File: src/rtl/alu_seq.sv
`default_nettype none
// ============================================================================
// Module     : alu_seq
// Description: Registered WIDTH-bit ALU with 8 ops, an iterative shift-add
//              multiplier and a start/busy/done handshake.
// Revision   : 1.0 - initial release
// ============================================================================
module alu_seq #(
    parameter int WIDTH  = 16,
    parameter bit MUL_EN = 1'b1
) (
    input  logic             clk,
    input  logic             reset,
    input  logic             start,
    input  logic [2:0]       alu_op,
    input  logic [WIDTH-1:0] val_A,
    input  logic [WIDTH-1:0] val_B,
    output logic             busy,
    output logic             done,
    output logic [WIDTH-1:0] alu_out,
    output logic             Z,
    output logic             N,
    output logic             V
);

    localparam int SHW = $clog2(WIDTH);
    localparam int CW  = $clog2(WIDTH);

    localparam logic [2:0] OP_ADD = 3'b000;
    localparam logic [2:0] OP_SUB = 3'b001;
    localparam logic [2:0] OP_AND = 3'b010;
    localparam logic [2:0] OP_NOT = 3'b011;
    localparam logic [2:0] OP_OR  = 3'b100;
    localparam logic [2:0] OP_XOR = 3'b101;
    localparam logic [2:0] OP_LSL = 3'b110;
    localparam logic [2:0] OP_MUL = 3'b111;

    localparam logic [CW-1:0] LAST_STEP = CW'(WIDTH - 1);

    typedef enum logic [0:0] {
        ST_IDLE = 1'b0,
        ST_MUL  = 1'b1
    } state_t;

    state_t               state_q, state_d;
    logic [2*WIDTH-1:0]   acc_q, acc_d;
    logic [2*WIDTH-1:0]   mcand_q, mcand_d;
    logic [WIDTH-1:0]     mplier_q, mplier_d;
    logic [CW-1:0]        count_q, count_d;
    logic [WIDTH-1:0]     out_q, out_d;
    logic                 z_q, z_d;
    logic                 n_q, n_d;
    logic                 v_q, v_d;
    logic                 done_q, done_d;

    logic                 mul_sel;
    logic [WIDTH-1:0]     single_res;
    logic                 single_v;
    logic [2*WIDTH-1:0]   mul_step;

    generate
        if (MUL_EN) begin : g_mul_on
            assign mul_sel = (alu_op == OP_MUL);
        end else begin : g_mul_off
            assign mul_sel = 1'b0;
        end
    endgenerate

    // Single-cycle datapath; op 111 lands in default (result 0) when the multiplier is disabled.
    always_comb begin
        single_res = '0;
        single_v   = 1'b0;
        case (alu_op)
            OP_ADD: begin
                single_res = val_A + val_B;
                single_v   = (val_A[WIDTH-1] == val_B[WIDTH-1]) &&
                             (single_res[WIDTH-1] != val_A[WIDTH-1]);
            end
            OP_SUB: begin
                single_res = val_A - val_B;
                single_v   = (val_A[WIDTH-1] != val_B[WIDTH-1]) &&
                             (single_res[WIDTH-1] != val_A[WIDTH-1]);
            end
            OP_AND:  single_res = val_A & val_B;
            OP_NOT:  single_res = ~val_B;
            OP_OR:   single_res = val_A | val_B;
            OP_XOR:  single_res = val_A ^ val_B;
            OP_LSL:  single_res = val_A << val_B[SHW-1:0];
            default: single_res = '0;
        endcase
    end

    // Multiplicand shifts left and multiplier right, so each step only inspects bit 0.
    assign mul_step = acc_q + (mplier_q[0] ? mcand_q : {2*WIDTH{1'b0}});

    always_comb begin
        state_d  = state_q;
        acc_d    = acc_q;
        mcand_d  = mcand_q;
        mplier_d = mplier_q;
        count_d  = count_q;
        out_d    = out_q;
        z_d      = z_q;
        n_d      = n_q;
        v_d      = v_q;
        done_d   = 1'b0;
        case (state_q)
            ST_IDLE: begin
                if (start) begin
                    if (mul_sel) begin
                        state_d  = ST_MUL;
                        acc_d    = '0;
                        mcand_d  = {{WIDTH{1'b0}}, val_A};
                        mplier_d = val_B;
                        count_d  = '0;
                    end else begin
                        out_d  = single_res;
                        z_d    = (single_res == '0);
                        n_d    = single_res[WIDTH-1];
                        v_d    = single_v;
                        done_d = 1'b1;
                    end
                end
            end
            ST_MUL: begin
                acc_d    = mul_step;
                mcand_d  = mcand_q << 1;
                mplier_d = mplier_q >> 1;
                count_d  = count_q + CW'(1);
                if (count_q == LAST_STEP) begin
                    state_d = ST_IDLE;
                    count_d = '0;
                    out_d   = mul_step[WIDTH-1:0];
                    z_d     = (mul_step[WIDTH-1:0] == '0);
                    n_d     = mul_step[WIDTH-1];
                    v_d     = |mul_step[2*WIDTH-1:WIDTH];
                    done_d  = 1'b1;
                end
            end
            default: state_d = ST_IDLE;
        endcase
    end

    always_ff @(posedge clk) begin
        if (reset) begin
            state_q  <= ST_IDLE;
            acc_q    <= '0;
            mcand_q  <= '0;
            mplier_q <= '0;
            count_q  <= '0;
            out_q    <= '0;
            z_q      <= 1'b0;
            n_q      <= 1'b0;
            v_q      <= 1'b0;
            done_q   <= 1'b0;
        end else begin
            state_q  <= state_d;
            acc_q    <= acc_d;
            mcand_q  <= mcand_d;
            mplier_q <= mplier_d;
            count_q  <= count_d;
            out_q    <= out_d;
            z_q      <= z_d;
            n_q      <= n_d;
            v_q      <= v_d;
            done_q   <= done_d;
        end
    end

    assign busy    = (state_q == ST_MUL);
    assign done    = done_q;
    assign alu_out = out_q;
    assign Z       = z_q;
    assign N       = n_q;
    assign V       = v_q;

endmodule
`default_nettype wire

File: config.mk
export PLATFORM = ihp-sg13g2
export DESIGN_NAME = alu_seq
export DESIGN_NICKNAME = d
export VERILOG_FILES = /design/src/rtl/alu_seq.sv
export SDC_FILE = /design/constraint.sdc
export NUM_CORES = 1
export LEC_CHECK = 0
export BUFFER_PORTS_ARGS = -buffer_cell sg13g2_buf_1
export CAP_MARGIN = 15
export CORE_MARGIN = 24
export CORE_UTILIZATION = 60
export DETAILED_ROUTE_END_ITERATION = 12
export GPL_TIMING_DRIVEN = 0
export PLACE_DENSITY = 0.81
export SLEW_MARGIN = 20
export SYNTH_ARGS = -nofsm -noshare
export SYNTH_HDL_FRONTEND = slang
export SYNTH_SLANG_ARGS = --single-unit
File: constraint.sdc
create_clock -name clk -period 5.3 [get_ports clk]
set_input_delay 0.265 -clock clk [delete_from_list [all_inputs] [get_ports clk]]
set_output_delay 0.265 -clock clk [all_outputs]
set_load 0.02 [all_outputs]
Word-level counts from Yosys, hierarchy flattened:

Index checks and enable logic that the tools add are counted.

* bits in latches: 0
* ROM bits: 0
* input bits: 38
* logic and storage cells: 84
* RAM bits: 0
* memories: 0
* register bits: 105

* equal/unequal tests: 16
* bitwise operators: 5
* multiply operators: 0
* add/sub/neg operators: 4
* shift-type cells: 1
* reduce and logical (&&, ||, !) cells: 8
* muxes and demuxes: 40
* div/mod/pow operators: 0
* magnitude comparators: 0

Operator list (count)
* $mux 32: 5
* $pmux 32 s2: 2
* $pmux 16 s7: 1
* $mux 16: 5
* $pmux 16 s2: 2
* $add 32x32->32: 1
* $logic_not 16->1: 2
* $add 16x16->16: 1
* $and 16x16->16: 1
* $not 16->16: 1
* $or 16x16->16: 1
* $reduce_or 16->1: 1
* $shl 16x4->16: 1
* $sub 16x16->16: 1
* $xor 16x16->16: 1
* $mux 1: 15
* $eq 3x3->1 const B: 4
* $mux 4: 3
* $pmux 1 s2: 6
* $pmux 4 s2: 1
* $eq 3x2->1 const B: 2
* $ne 2x2->1 const B: 3
* $add 4x1->4 const B: 1
* $eq 4x4->1 const B: 1
* 9 further kinds: 12

Depth between registers and ports, before layout:

Gate-level depths: netlist of the first run.

* depth after elaboration: 7
* depth in mapped cells: 18
* depth with buffers taken out: 13

Least setup slack after synthesis of the first run:

Ideal clock, no wire load.

* kind: in2reg
* start point: input val_B[0]
* end point: register z_q, in the netlist Z
* arrival time: 2.156 ns
* stages on the path: 17
* setup time: 0.117 ns
* path slack: 3.027 ns
* path buffers: 4
* cell sequence: buf_16 -> nor2b_2 -> buf_8 -> o21ai_1 -> buf_4 -> a21oi_2 -> o21ai_1 -> a221oi_1 -> buf_2 -> a221oi_1 -> nor4_2 -> a21oi_1 -> o21ai_1 -> mux2_1 -> or3_1 -> nor4_2 -> a21o_1

* cells in the longest elaborated chain, start to end: 6

Ends and longest elaborated chain
* start, declared: RTL line 17 `input logic [WIDTH-1:0] val_B,`
* $sub 16x16->16 (tied with other cells): RTL line 80 `single_res = val_A - val_B;`
* $pmux 16 s7 (*): RTL line 73 `case (alu_op)`
* $logic_not 16->1 (*): RTL line 118 `z_d = (single_res == '0);`
* $mux 1 (*): RTL line 110 `if (mul_sel) begin`
* $mux 1 (*): RTL line 109 `if (start) begin`
* $pmux 1 s2 (*): RTL line 107 `case (state_q)`
* end signal, assigned: RTL line 163 `z_q <= z_d;`
* end, declared: RTL line 51 `logic z_q, z_d;`

Mark *: on every way between the ends. The rest lies on a longest branch, timed or not. The select of a mux whose other input is x is not followed.
A chain may end at the register's enable or synchronous reset.

Worst setup path after layout of the first run:

* start point: register mplier_q[0]
* end point: register v_q, in the netlist V

* cells in the longest elaborated chain, start to end: 5

Ends and longest elaborated chain
* start, declared: RTL line 48 `logic [WIDTH-1:0] mplier_q, mplier_d;`
* start signal, assigned: RTL line 160 `mplier_q <= mplier_d;`
* $mux 32: RTL line 94 `assign mul_step = acc_q + (mplier_q[0] ? mcand_q : {2*WIDTH{1'b0}});`
* $add 32x32->32: RTL line 94
* $reduce_or 16->1: RTL line 136 `v_d = |mul_step[2*WIDTH-1:WIDTH];`
* $mux 1: RTL line 130 `if (count_q == LAST_STEP) begin`
* $pmux 1 s2: RTL line 107
* end signal, assigned: RTL line 165 `v_q <= v_d;`
* end, declared: RTL line 53 `logic v_q, v_d;`

Every way passes these cells. The select of a mux whose other input is x is not followed.

==> results.md, run 1 <==
- Pre-antenna DRT Iters: 5
- GPL Wtd Cong: 0.544
- CTS tree: done
- R2R cell count: 20
- Die height: 234 microns
- Worst EP arrival: 4.37 ns
- Final Max Tran Viols: 0
- Layout cell share with drive strength beyond 1: 4.92%
- DRT iter0 DRCs: 1,399
- Vias in the first global route: 12,700
- Wire length on Metal4: 8.10 mm
- Max-fanout violation count: 1
- Endpoints failing setup: 0
- Synth Warn #: 1
- Post-synthesis register bit count: 104
- Area Overhead vs Synth: 12.6%
- Clk root buf: buf_8
- Grt ovf: 0
- Initial antenna violation count: 0
- Max Buffers Root-to-Sink: 2
- Cell mode on critical path: buf_1
- Peak VDD IR: 0.00461 V
- Failing checks: fanout limit
- Final TNS setup: 0 ns
- Main synth FF type: dfrbpq_1
- Maximum clock rate: 238 MHz
- Number of cells on the critical path: 20
- Max-cap violations: 0
- Leak: 742 nW
- Core area: 0.0336 sq mm
- DRT Wirelength: 58.4 mm
- Htree depth: 4
- # diodes: 0
- Cells after Synth: 1,755
- CP max stage cell: buf_1
- Synth Cell Area: 0.0207 sq mm
- Post_cts resized: 0
- Post-DP HPWL: 47.5 mm
- Outcome: finished with violations
- Synth unique cells: 38
- Non-Filler Instances: 2,031
- Largest net degree at the start of global routing: 17
- Final hold violations: 0
- DRT Metal2 WL: 25.7 mm
- Share of the yosys chip area belonging to registers: 24.6%
- Worst Path Buf+Inv: 15
- Post-DRT Antenna Nets: 0
- First-pass GRT wire length: 89.1 mm
- CTS Sinks: 104
- Critical-path maximum fanout: 8
- Worst slew pin tran: 0.369 ns
- Routed Metal3 length: 24.3 mm
- Yosys top cell area share: 24.6%
- Hold_buf cts: 0
- IO Pins: 59
- # Taps: 0
- Critical path class: reg2reg
- Vias: 13,900
- CP max stage delay: 0.28 ns
- Critical path capture point type: register
- Num CTS Buffers: 17
- Latest clock arrival within the worst-skew pair: 0.31 ns
- Synth top area cells: dfrbpq_1 (25%), nand2_1 (8.9%), a21oi_1 (8.4%)
- Worst setup SP type: register
- Hold/Removal Path Class: in2reg
- Inst Count DP: 2,006
- Clk_skew: 0.00646 ns
- CP delay by family, top: buffers and inverters
- Cell with the most instances after synthesis: nand2_1
- Crit path required time: 5.47 ns
- DR WL/cell: 28.7 microns
- Vias per Instance: 6.86
- Drt drc: 0
- RSZ-0062 raised after global routing: no
- Post-synthesis area per instance: 11.8 sq um
- Gr usage total: 14.1%
- PwrDens: 93.1 mW/mm^2
- Crit path cell chain: buf_8 > buf_8 > buf_1 > buf_4 > buf_1 > buf_4 > buf_1 > buf_4 > buf_1 > buf_1 > buf_1 > buf_1 > buf_1 > buf_1 > buf_1 > nand4_1 > xnor2_1 > nand4_1 > a221oi_1 > a221oi_1
- Final nets: 2,063
- Final worst path period need: 4.20 ns
- Worst-path clk slew: 0.03 ns
- Starting Density: 61.5%
- Rows: 48
- Largest area contributor in the netlist: dfrbpq_1
- Die ar.: 0.0546 sq mm
- Fillers: 1,801
- Post-CTS Setup Inserts: 0
- Die span in x: 234 microns
- Hold Path Stages: 5
- IO Port Bufs: 23
- Crit share post-route: 79.2%
- Max-slew headroom: 85.3%
- Most instantiated cells after synthesis: nand2_1 (255), nor2_1 (203), a21oi_1 (191), buf_1 (162), o21ai_1 (146)
[flip-flops by register name (all words and copies together), names as in the netlist]
register,count
busy,1
Z,1
done,1
acc_q,32
alu_out,16
mplier_q,16
mcand_q,32
count_q,4
V,1
[where the power goes]
group	total [mW]	switching (mW)	internal, mW
clock	0.715	0.258	0.457
combinational	0.367	0.241	0.126
sequential	1.09	0.00497	1.08
total	2.17	0.503	1.67
[through the flow]
stage / worst slack [ns] / hold WS, ns / area (sq um) / power [mW] / util (%)
2_1_floorplan: 3.03 / 0.284 / 21400 / 1.34 / -
3_3_place_gp: 2.47 / 0.284 / 21600 / 1.43 / 64.3
3_5_place_dp: 1.25 / 0.284 / 22500 / 1.45 / 67.0
4_1_cts: 1.22 / 0.208 / 23300 / 2.16 / 69.3
5_1_grt: 0.943 / 0.222 / 23300 / 2.23 / 69.3
6_report: 1.10 / 0.236 / 23300 / 2.17 / 69.3
[kinds of logic (layout without fill, tap and decap cells)]
family | count (synthesis) | in the layout | synth area share, %
AOI/OAI and AO/OA | 473 | 473 | 23.0
and+or+nand+nor | 768 | 768 | 31.3
buffers and inverters | 293 | 466 | 12.2
DFF | 104 | 104 | 24.6
muxes | 27 | 27 | 2.56
xor gates and xnor gates | 89 | 89 | 6.25
other | 1 | 104 | 0.0351
[metal layers]
layer	up-vias	track usage [%]	share of wire [%]
Metal2	6308	35.2	44
Metal3	1096	21.0	42
Metal5	-	0	0.52
Metal4	28	1.83	14
Metal1	6499	-	-
[cells in the final DEF, fill, tap and decap left out, drive strengths merged, types with 47 or more instances in the layout]
master / count
tiehi: 104
nand2: 255
a22oi: 62
xnor2: 60
o21ai: 146
dfrbpq: 104
buf: 399
nor2: 204
nand3: 66
inv: 67
a21oi: 193
a221oi: 48
nor3: 47
[worst paths after layout]
kind	startpoint	slack, ns	end
worst max register to register	mplier_q[0]$_SDFFE_PP0P_	1.10	V$_SDFFE_PP0P_
worst min register to register	alu_out[13]$_SDFFE_PP0P_	0.30	alu_out[13]$_SDFFE_PP0P_
worst min-delay path	val_B[5]	0.24	mplier_q[5]$_SDFFE_PP0P_
worst max-delay path	mplier_q[0]$_SDFFE_PP0P_	1.10	V$_SDFFE_PP0P_
[area by class of cell]
class	instances	area, sq um	share of cell area, %
multi-input cells	1357	13100	56.0
flip-flops and latches	104	5090	21.9
plain buffers	234	2210	9.48
repair buffers	148	1070	4.61
tie cells	104	755	3.24
clock buffers	17	749	3.22
inverters	59	321	1.38
clock inverters	8	43.5	0.187
[tightest hold or removal path: cells and delay by family]
kind | cells | cell delay (ns)
AOI/OAI and AO/OA | 2 | 0.11
and+or+nand+nor | 2 | 0.06
buffers and inverters | 1 | 0.07
Power figures use the tool's default switching activity.
==> inputs of run 2 (changes only) <==
--- a/config.mk
+++ b/config.mk
@@ -5,13 +5,14 @@
 export SDC_FILE = /design/constraint.sdc
 export NUM_CORES = 1
 export LEC_CHECK = 0
+export ABC_AREA = 1
 export BUFFER_PORTS_ARGS = -buffer_cell sg13g2_buf_1
 export CAP_MARGIN = 15
 export CORE_MARGIN = 24
 export CORE_UTILIZATION = 60
 export DETAILED_ROUTE_END_ITERATION = 12
 export GPL_TIMING_DRIVEN = 0
-export PLACE_DENSITY = 0.81
+export PLACE_DENSITY = 0.82
 export SLEW_MARGIN = 20
 export SYNTH_ARGS = -nofsm -noshare
 export SYNTH_HDL_FRONTEND = slang
==> constraint.sdc (replaced) <==
create_clock -name clk -period 4 [get_ports clk]
set_input_delay 0.2 -clock clk [delete_from_list [all_inputs] [get_ports clk]]
set_output_delay 0.2 -clock clk [all_outputs]
set_load 0.02 [all_outputs]
==> results.md, run 2 <==
- Core area: 0.0247 sq mm (was 0.0336 sq mm)
- Drt drc: 0 (unchanged)
- Final nets: 1,556 (was 2,063)
- CTS tree: done (unchanged)
- # diodes: 0 (unchanged)
- CP max stage cell: dfrbpq_1 (was buf_1)
- Inst Count DP: 1,499 (was 2,006)
- Top Registers: acc_q: 32 flops, mcand_q: 32 flops (unchanged)
- Final TNS setup: 0 ns (unchanged)
- Clk root buf: buf_8 (unchanged)
- Post-synthesis register bit count: 104 (unchanged)
- DR WL/cell: 25.1 microns (was 28.7 microns)
- Post-DP HPWL: 31.6 mm (was 47.5 mm)
- RSZ-0062 raised after global routing: no (unchanged)
- Post-CTS Setup Inserts: 0 (unchanged)
- Post_cts resized: 0 (unchanged)
- Worst EP arrival: 3.29 ns (was 4.37 ns)
- Grt ovf: 0 (unchanged)
- Critical-path maximum fanout: 8 (unchanged)
- FF-to-FF Start: mplier_q[0]$_SDFFE_PP0P_ (unchanged)
- Worst setup margin: 0.890 ns (was 1.10 ns)
- Max-slew headroom: 80.3% (was 85.3%)
- Most instantiated cells after synthesis: nand2_1 (215), inv_1 (168), a21oi_1 (147), nor2_1 (147), dfrbpq_1 (104) (was nand2_1 (255), nor2_1 (203), a21oi_1 (191), buf_1 (162), o21ai_1 (146))
- Pre-antenna DRT Iters: 4 (was 5)
- Peak VDD IR: 0.00397 V (was 0.00461 V)
- Leak: 524 nW (was 742 nW)
- Max Buffers Root-to-Sink: 2 (unchanged)
- Worst slew pin tran: 0.493 ns (was 0.369 ns)
- CTS Sinks: 104 (unchanged)
- Die span in x: 207 microns (was 234 microns)
- Commonest cells after routing, fill and taps aside: nand2_1 (215), inv_1 (176), buf_1 (164) (was buf_1 (310), nand2_1 (255), nor2_1 (203))
- Crit path launch: mplier_q[0]$_SDFFE_PP0P_ (unchanged)
- Area Overhead vs Synth: 14.8% (was 12.6%)
- Worst slack, placed: 0.958 ns (was 1.25 ns)
- Clk_skew: 0.0127 ns (was 0.00646 ns)
- First-pass GRT wire length: 58.4 mm (was 89.1 mm)
- Yosys top cell area share: 33.4% (was 24.6%)
- Final Max Tran Viols: 0 (unchanged)
- Critical path capture point type: register (unchanged)
- Starting Density: 61.7% (was 61.5%)
- Max-fanout violation count: 1 (unchanged)
- CP max stage delay: 0.21 ns (was 0.28 ns)
- Hold_buf cts: 0 (unchanged)
- Largest net degree at the start of global routing: 17 (unchanged)
- Vias in the first global route: 8,899 (was 12,700)
- Non-Filler Instances: 1,524 (was 2,031)
- Htree depth: 4 (unchanged)
- FF-to-FF setup slack: 0.89 ns (was 1.10 ns)
- GPL Wtd Cong: 0.539 (was 0.544)
- Vias: 9,173 (was 13,900)
- Total Power: 2.68 mW (was 2.17 mW)
- Worst setup SP type: register (unchanged)
- Rows: 41 (was 48)
- R2R cell count: 32 (was 20)
- Failing checks: fanout limit (unchanged)
- Die ar.: 0.0430 sq mm (was 0.0546 sq mm)
- Worst Path Buf+Inv: 2 (was 15)
- Largest area contributor in the netlist: dfrbpq_1 (unchanged)
- Maximum clock rate: 322 MHz (was 238 MHz)
- Synth Cell Area: 0.0152 sq mm (was 0.0207 sq mm)
- Die height: 207 microns (was 234 microns)
- # Taps: 0 (unchanged)
- Synth top area cells: dfrbpq_1 (33%), nand2_1 (10%), a21oi_1 (8.8%) (was dfrbpq_1 (25%), nand2_1 (8.9%), a21oi_1 (8.4%))
- Reg2reg end: V$_SDFFE_PP0P_ (unchanged)
- Crit path required time: 4.18 ns (was 5.47 ns)
- Critical path class: reg2reg (unchanged)
- Cell mode on critical path: nand2_2 (was buf_1)
- Routed Metal3 length: 18.5 mm (was 24.3 mm)
- DRT Wirelength: 38.2 mm (was 58.4 mm)
- Vias per Instance: 6.02 (was 6.86)
- Cell with the most instances after synthesis: nand2_1 (unchanged)
- Outcome: finished with violations (unchanged)
- CP delay by family, top: simple AND/OR/NAND/NOR gates (was buffers and inverters)
- Synth unique cells: 35 (was 38)
- IO Pins: 59 (unchanged)
- Max-cap violations: 0 (unchanged)
- Initial antenna violation count: 0 (unchanged)
- Endpoints failing setup: 0 (unchanged)
- Share of the yosys chip area belonging to registers: 33.4% (was 24.6%)
- Post-synthesis area per instance: 11.7 sq um (was 11.8 sq um)
- DRT Metal2 WL: 17.1 mm (was 25.7 mm)
- Latest clock arrival within the worst-skew pair: 0.31 ns (about the same)
- Main synth FF type: dfrbpq_1 (unchanged)
- Synth Warn #: 1 (unchanged)
- Critical path capture point: V$_SDFFE_PP0P_ (unchanged)
- Final hold violations: 0 (unchanged)
- Number of cells on the critical path: 32 (was 20)
- Layout cell share with drive strength beyond 1: 6.30% (was 4.92%)
- Hold/Removal Path Class: in2reg (unchanged)
- DRT iter0 DRCs: 645 (was 1,399)
- Cells after Synth: 1,298 (was 1,755)
- Gr usage total: 11.9% (was 14.1%)
- Post-DRT Antenna Nets: 0 (unchanged)
- Wire length on Metal4: 2.53 mm (was 8.10 mm)
- IO Port Bufs: 42 (was 23)
- Crit share post-route: 77.8% (was 79.2%)
- Final worst path period need: 3.11 ns (was 4.20 ns)
- PwrDens: 153 mW/mm^2 (was 93.1 mW/mm^2)
- Uppermost layer routed: Metal5 (unchanged)
- Commonest non-fill, non-tap cell in the layout: nand2_1 (was buf_1)
- Num CTS Buffers: 17 (unchanged)
- Worst-path clk slew: 0.03 ns (about the same)
## run 2: kinds of logic after synthesis
logic type | Yosys count | share of synthesized area (%)
AO/OA/AOI/OAI | 294 | 19.1
XOR/XNOR | 34 | 3.24
multiplexers | 2 | 0.238
other | 1 | 0.0476
buffers and inverters | 245 | 10.2
flip-flops | 104 | 33.4
AND/OR/NAND/NOR | 618 | 33.8
## run 2: how the worst min path moves through the flow
stage	startpoint	to	slack, ns	depth (start not counted)
2_1_floorplan	count_q[0]$_SDFFE_PP0P_	count_q[0]$_SDFFE_PP0P_	0.28	1
3_3_place_gp	acc_q[25]$_SDFFE_PP0P_	acc_q[25]$_SDFFE_PP0P_	0.29	2
3_5_place_dp	alu_out[12]$_SDFFE_PP0P_	alu_out[12]$_SDFFE_PP0P_	0.30	2
4_1_cts	val_B[11]	mplier_q[11]$_SDFFE_PP0P_	0.09	3
5_1_grt	val_B[11]	mplier_q[11]$_SDFFE_PP0P_	0.08	3
6_report	val_B[11]	mplier_q[11]$_SDFFE_PP0P_	0.12	3
## run 2: final cells by class
type                            count  area [sq um]
Timing Repair Buffer               98           711
Clock buffer                       17           749
Sequential cell                   104          5090
Fill cell                        1287          7210
Buffer                             74           613
Multi-Input combinational cell    948          8590
Tie cell                          104           755
Inverter                          171           936
Clock inverter                      8          43.5
## run 2: per-layer routing
layer   track usage [%]  vias to the layer above
Metal1                -                     4682
Metal5                0                        -
Metal3             21.0                      389
Metal2             27.2                     4098
Metal4           0.0310                        4
## run 2: tightest hold or removal path, stage by stage
cell     delay (ns)
buf_1          0.08
nand2_1        0.05
a21oi_1        0.06
## run 2: through the flow
| step | hold WS [ns] | util (%) | cell area (sq um) |
|---|---|---|---|
| detailed placement | 0.298 | 67.6 | 16700 |
| floorplan | 0.282 | - | 16000 |
| global route | 0.0842 | 70.8 | 17500 |
| finish | 0.117 | 70.8 | 17500 |
| global placement | 0.294 | 66.0 | 16300 |
| CTS | 0.0915 | 70.8 | 17500 |
## run 2: report_power, final
group	total, mW	switching (mW)	internal [mW]
clock	0.915	0.310	0.605
sequential	1.45	0.00995	1.44
combinational	0.319	0.224	0.0950
==> inputs of run 3 (changes only) <==
--- a/config.mk
+++ b/config.mk
@@ -5,14 +5,14 @@
 export SDC_FILE = /design/constraint.sdc
 export NUM_CORES = 1
 export LEC_CHECK = 0
-export ABC_AREA = 1
+export ABC_AREA = 0
 export BUFFER_PORTS_ARGS = -buffer_cell sg13g2_buf_1
 export CAP_MARGIN = 15
 export CORE_MARGIN = 24
-export CORE_UTILIZATION = 60
+export CORE_UTILIZATION = 58
 export DETAILED_ROUTE_END_ITERATION = 12
 export GPL_TIMING_DRIVEN = 0
-export PLACE_DENSITY = 0.82
+export PLACE_DENSITY = 0.81
 export SLEW_MARGIN = 20
 export SYNTH_ARGS = -nofsm -noshare
 export SYNTH_HDL_FRONTEND = slang
==> constraint.sdc (replaced) <==
create_clock -name clk -period 2.7 [get_ports clk]
set_input_delay 0.135 -clock clk [delete_from_list [all_inputs] [get_ports clk]]
set_output_delay 0.135 -clock clk [all_outputs]
set_load 0.02 [all_outputs]
==> results.md, run 3 (same netlist as run 1, synthesis figures left out) <==
- Internal: 3.28 mW (was 2.14 mW)
- Vias in the first global route: 12,800 (was 8,899)
- Clk root buf: buf_8 (unchanged)
- Worst EP arrival: 2.99 ns (was 3.29 ns)
- Critical path class: reg2reg (unchanged)
- Layout cell share with drive strength beyond 1: 6.35% (was 6.30%)
- Worst slack, placed: -1.31 ns (was 0.958 ns)
- Outcome: finished with violations (unchanged)
- Area Overhead vs Synth: 16.3% (was 14.8%)
- GPL Wtd Cong: 0.540 (was 0.539)
- Final nets: 2,111 (was 1,556)
- Core area: 0.0349 sq mm (was 0.0247 sq mm)
- Max-cap violations: 0 (unchanged)
- PwrDens: 177 mW/mm^2 (was 153 mW/mm^2)
- Sequential power share: 50.2% (was 54.0%)
- Pre-antenna DRT Iters: 5 (was 4)
- Worst hold slack: 0.0945 ns (was 0.117 ns)
- Die ar.: 0.0561 sq mm (was 0.0430 sq mm)
- Leak: 803 nW (was 524 nW)
- Hold Path Stages: 5 (was 3)
- # Taps: 0 (unchanged)
- Critical path capture point type: register (unchanged)
- Htree depth: 4 (unchanged)
- Worst setup margin: -0.132 ns (was 0.890 ns)
- Die span in x: 237 microns (was 207 microns)
- Fillers: 1,835 (was 1,287)
- Failing checks: fanout limit, setup timing (was fanout limit)
- Post-DRT Antenna Nets: 0 (unchanged)
- DR WL/cell: 28.6 microns (was 25.1 microns)
- Starting Density: 59.2% (was 61.7%)
- Crit path launch: mplier_q[0]$_SDFFE_PP0P_ (unchanged)
- Grt ovf: 0 (unchanged)
- Peak VDD IR: 0.00365 V (was 0.00397 V)
- Gr usage total: 13.7% (was 11.9%)
- DRT Wirelength: 59.4 mm (was 38.2 mm)
- Non-Filler Instances: 2,079 (was 1,524)
- Final Max Tran Viols: 0 (unchanged)
- Worst setup SP type: register (unchanged)
- Max-fanout violation count: 1 (unchanged)
- Die height: 237 microns (was 207 microns)
- # diodes: 0 (unchanged)
- Num CTS Buffers: 17 (unchanged)
- FF-to-FF Start: mplier_q[0]$_SDFFE_PP0P_ (unchanged)
- Drt drc: 0 (unchanged)
- IO Pins: 59 (unchanged)
- Crit path required time: 2.86 ns (was 4.18 ns)
- Final worst path period need: 2.83 ns (was 3.11 ns)
- Rows: 49 (was 41)
- Final hold violations: 0 (unchanged)
- Clock network power share: 32.4% (was 34.1%)
- Worst slew pin tran: 0.411 ns (was 0.493 ns)
- Largest net degree at the start of global routing: 17 (unchanged)
- Clk_skew: 0.00295 ns (was 0.0127 ns)
- Latest clock arrival within the worst-skew pair: 0.30 ns (was 0.31 ns)
- First-pass GRT wire length: 89.0 mm (was 58.4 mm)
- RSZ-0062 raised after global routing: yes (was no)
- Maximum clock rate: 353 MHz (was 322 MHz)
- Vias per Instance: 6.77 (was 6.02)
- Metal3 Use GR: 22.1% (was 21.0%)
- Commonest non-fill, non-tap cell in the layout: buf_1 (was nand2_1)
- Min-delay src: val_A[3] (was val_B[11])
- Hold/Removal Path Class: in2reg (unchanged)
- CTS Sinks: 104 (unchanged)
- IO Port Bufs: 23 (was 42)
- Critical-path maximum fanout: 8 (unchanged)
- Inst Count DP: 2,006 (was 1,499)
- CTS tree: done (unchanged)
- Worst-path clk slew: 0.03 ns (about the same)
- Commonest cells after routing, fill and taps aside: buf_1 (332), nand2_1 (254), nor2_1 (203) (was nand2_1 (215), inv_1 (176), buf_1 (164))
- Vias: 14,100 (was 9,173)
- Max Buffers Root-to-Sink: 2 (unchanged)
- Max-slew headroom: 83.6% (was 80.3%)
- R2R cell count: 22 (was 32)
- Top Registers: acc_q: 32 flops, mcand_q: 32 flops (unchanged)
- Busiest grt layer: Metal2 (unchanged)
- Hold_buf cts: 0 (unchanged)
- GR Metal2 Demand/Resource: 32.8% (was 27.2%)
- Switching Share: 22.9% (was 20.3%)
- Switching Power: 0.973 mW (was 0.544 mW)
- Endpoints failing setup: 1 (was 0)
- DRT iter0 DRCs: 1,318 (was 645)
- Post-DP HPWL: 47.4 mm (was 31.6 mm)
- Metal4 Use GR: 1.22% (was 0.0310%)
- Initial antenna violation count: 0 (unchanged)
- Combinational share of power: 17.4% (was 11.9%)
- Crit share post-route: 105% (was 77.8%)
==> run 3: area by class of cell <==
class / instances / area (sq um) / area share (%)
Tie cell: 104 / 755 / 3.14
Buffer: 234 / 2330 / 9.68
Clock buffer: 17 / 749 / 3.11
Clock inverter: 8 / 43.5 / 0.181
Inverter: 59 / 323 / 1.34
Sequential cell: 104 / 5090 / 21.2
Multi-Input combinational cell: 1357 / 13100 / 54.4
Timing Repair Buffer: 196 / 1680 / 6.99
==> run 3: layer usage <==
metal	part of all wire (%)	routed length, microns	up-vias
Metal5	0.79	472	-
Metal4	11	6500	58
Metal3	44	26000	1102
Metal2	44	26400	6330
Metal1	-	-	6579
==> run 3: through the flow <==
step	cell area (sq um)	power [mW]	util (%)	setup TNS [ns]
final	24100	4.26	68.9	-0.132
after global routing	24100	4.39	68.9	-0.262
after CTS	23600	4.23	67.4	0
after detailed placement	22500	2.85	64.4	-16.23
after global placement	21600	2.80	61.8	-0.194
after floorplan	21400	2.63	-	0
==> run 3: critical path: stages (launching register included) <==
cell      delay, ns
dfrbpq_1       0.19
buf_8          0.09
buf_16         0.07
buf_16         0.07
buf_16         0.07
buf_16         0.07
buf_16         0.06
buf_16         0.07
buf_16         0.06
buf_16         0.06
buf_1          0.07
buf_1          0.07
buf_2          0.11
buf_4          0.15
buf_2          0.13
buf_4          0.15
nand2_1        0.09
xor2_1         0.14
xnor2_1        0.16
nor4_2         0.17
nand4_1        0.26
a221oi_1       0.25
a221oi_1       0.13
==> run 3: repair_timing <==
action / in CTS / in global routing
gates resized for setup: 32 / 21
endpoints found under the setup margin: 32 / 1
setup buffers: 10 / 38
pin swaps: 14 / 16
==> run 3: worst paths after layout <==
path | end | slack, ns
max reg2reg | V$_SDFFE_PP0P_ | -0.13
max | V$_SDFFE_PP0P_ | -0.13
min | mcand_q[3]$_SDFFE_PP0P_ | 0.09
min reg2reg | alu_out[13]$_SDFFE_PP0P_ | 0.29
==> run 3: power by group through the flow <==
stage | Sequential [mW] | Combinational (mW) | Clock [mW]
after floorplan | 2.17 | 0.462 | 0
after global placement | 2.16 | 0.644 | 0
after detailed placement | 2.16 | 0.698 | 0
after CTS | 2.14 | 0.707 | 1.39
after global routing | 2.14 | 0.798 | 1.45
final | 2.14 | 0.740 | 1.38
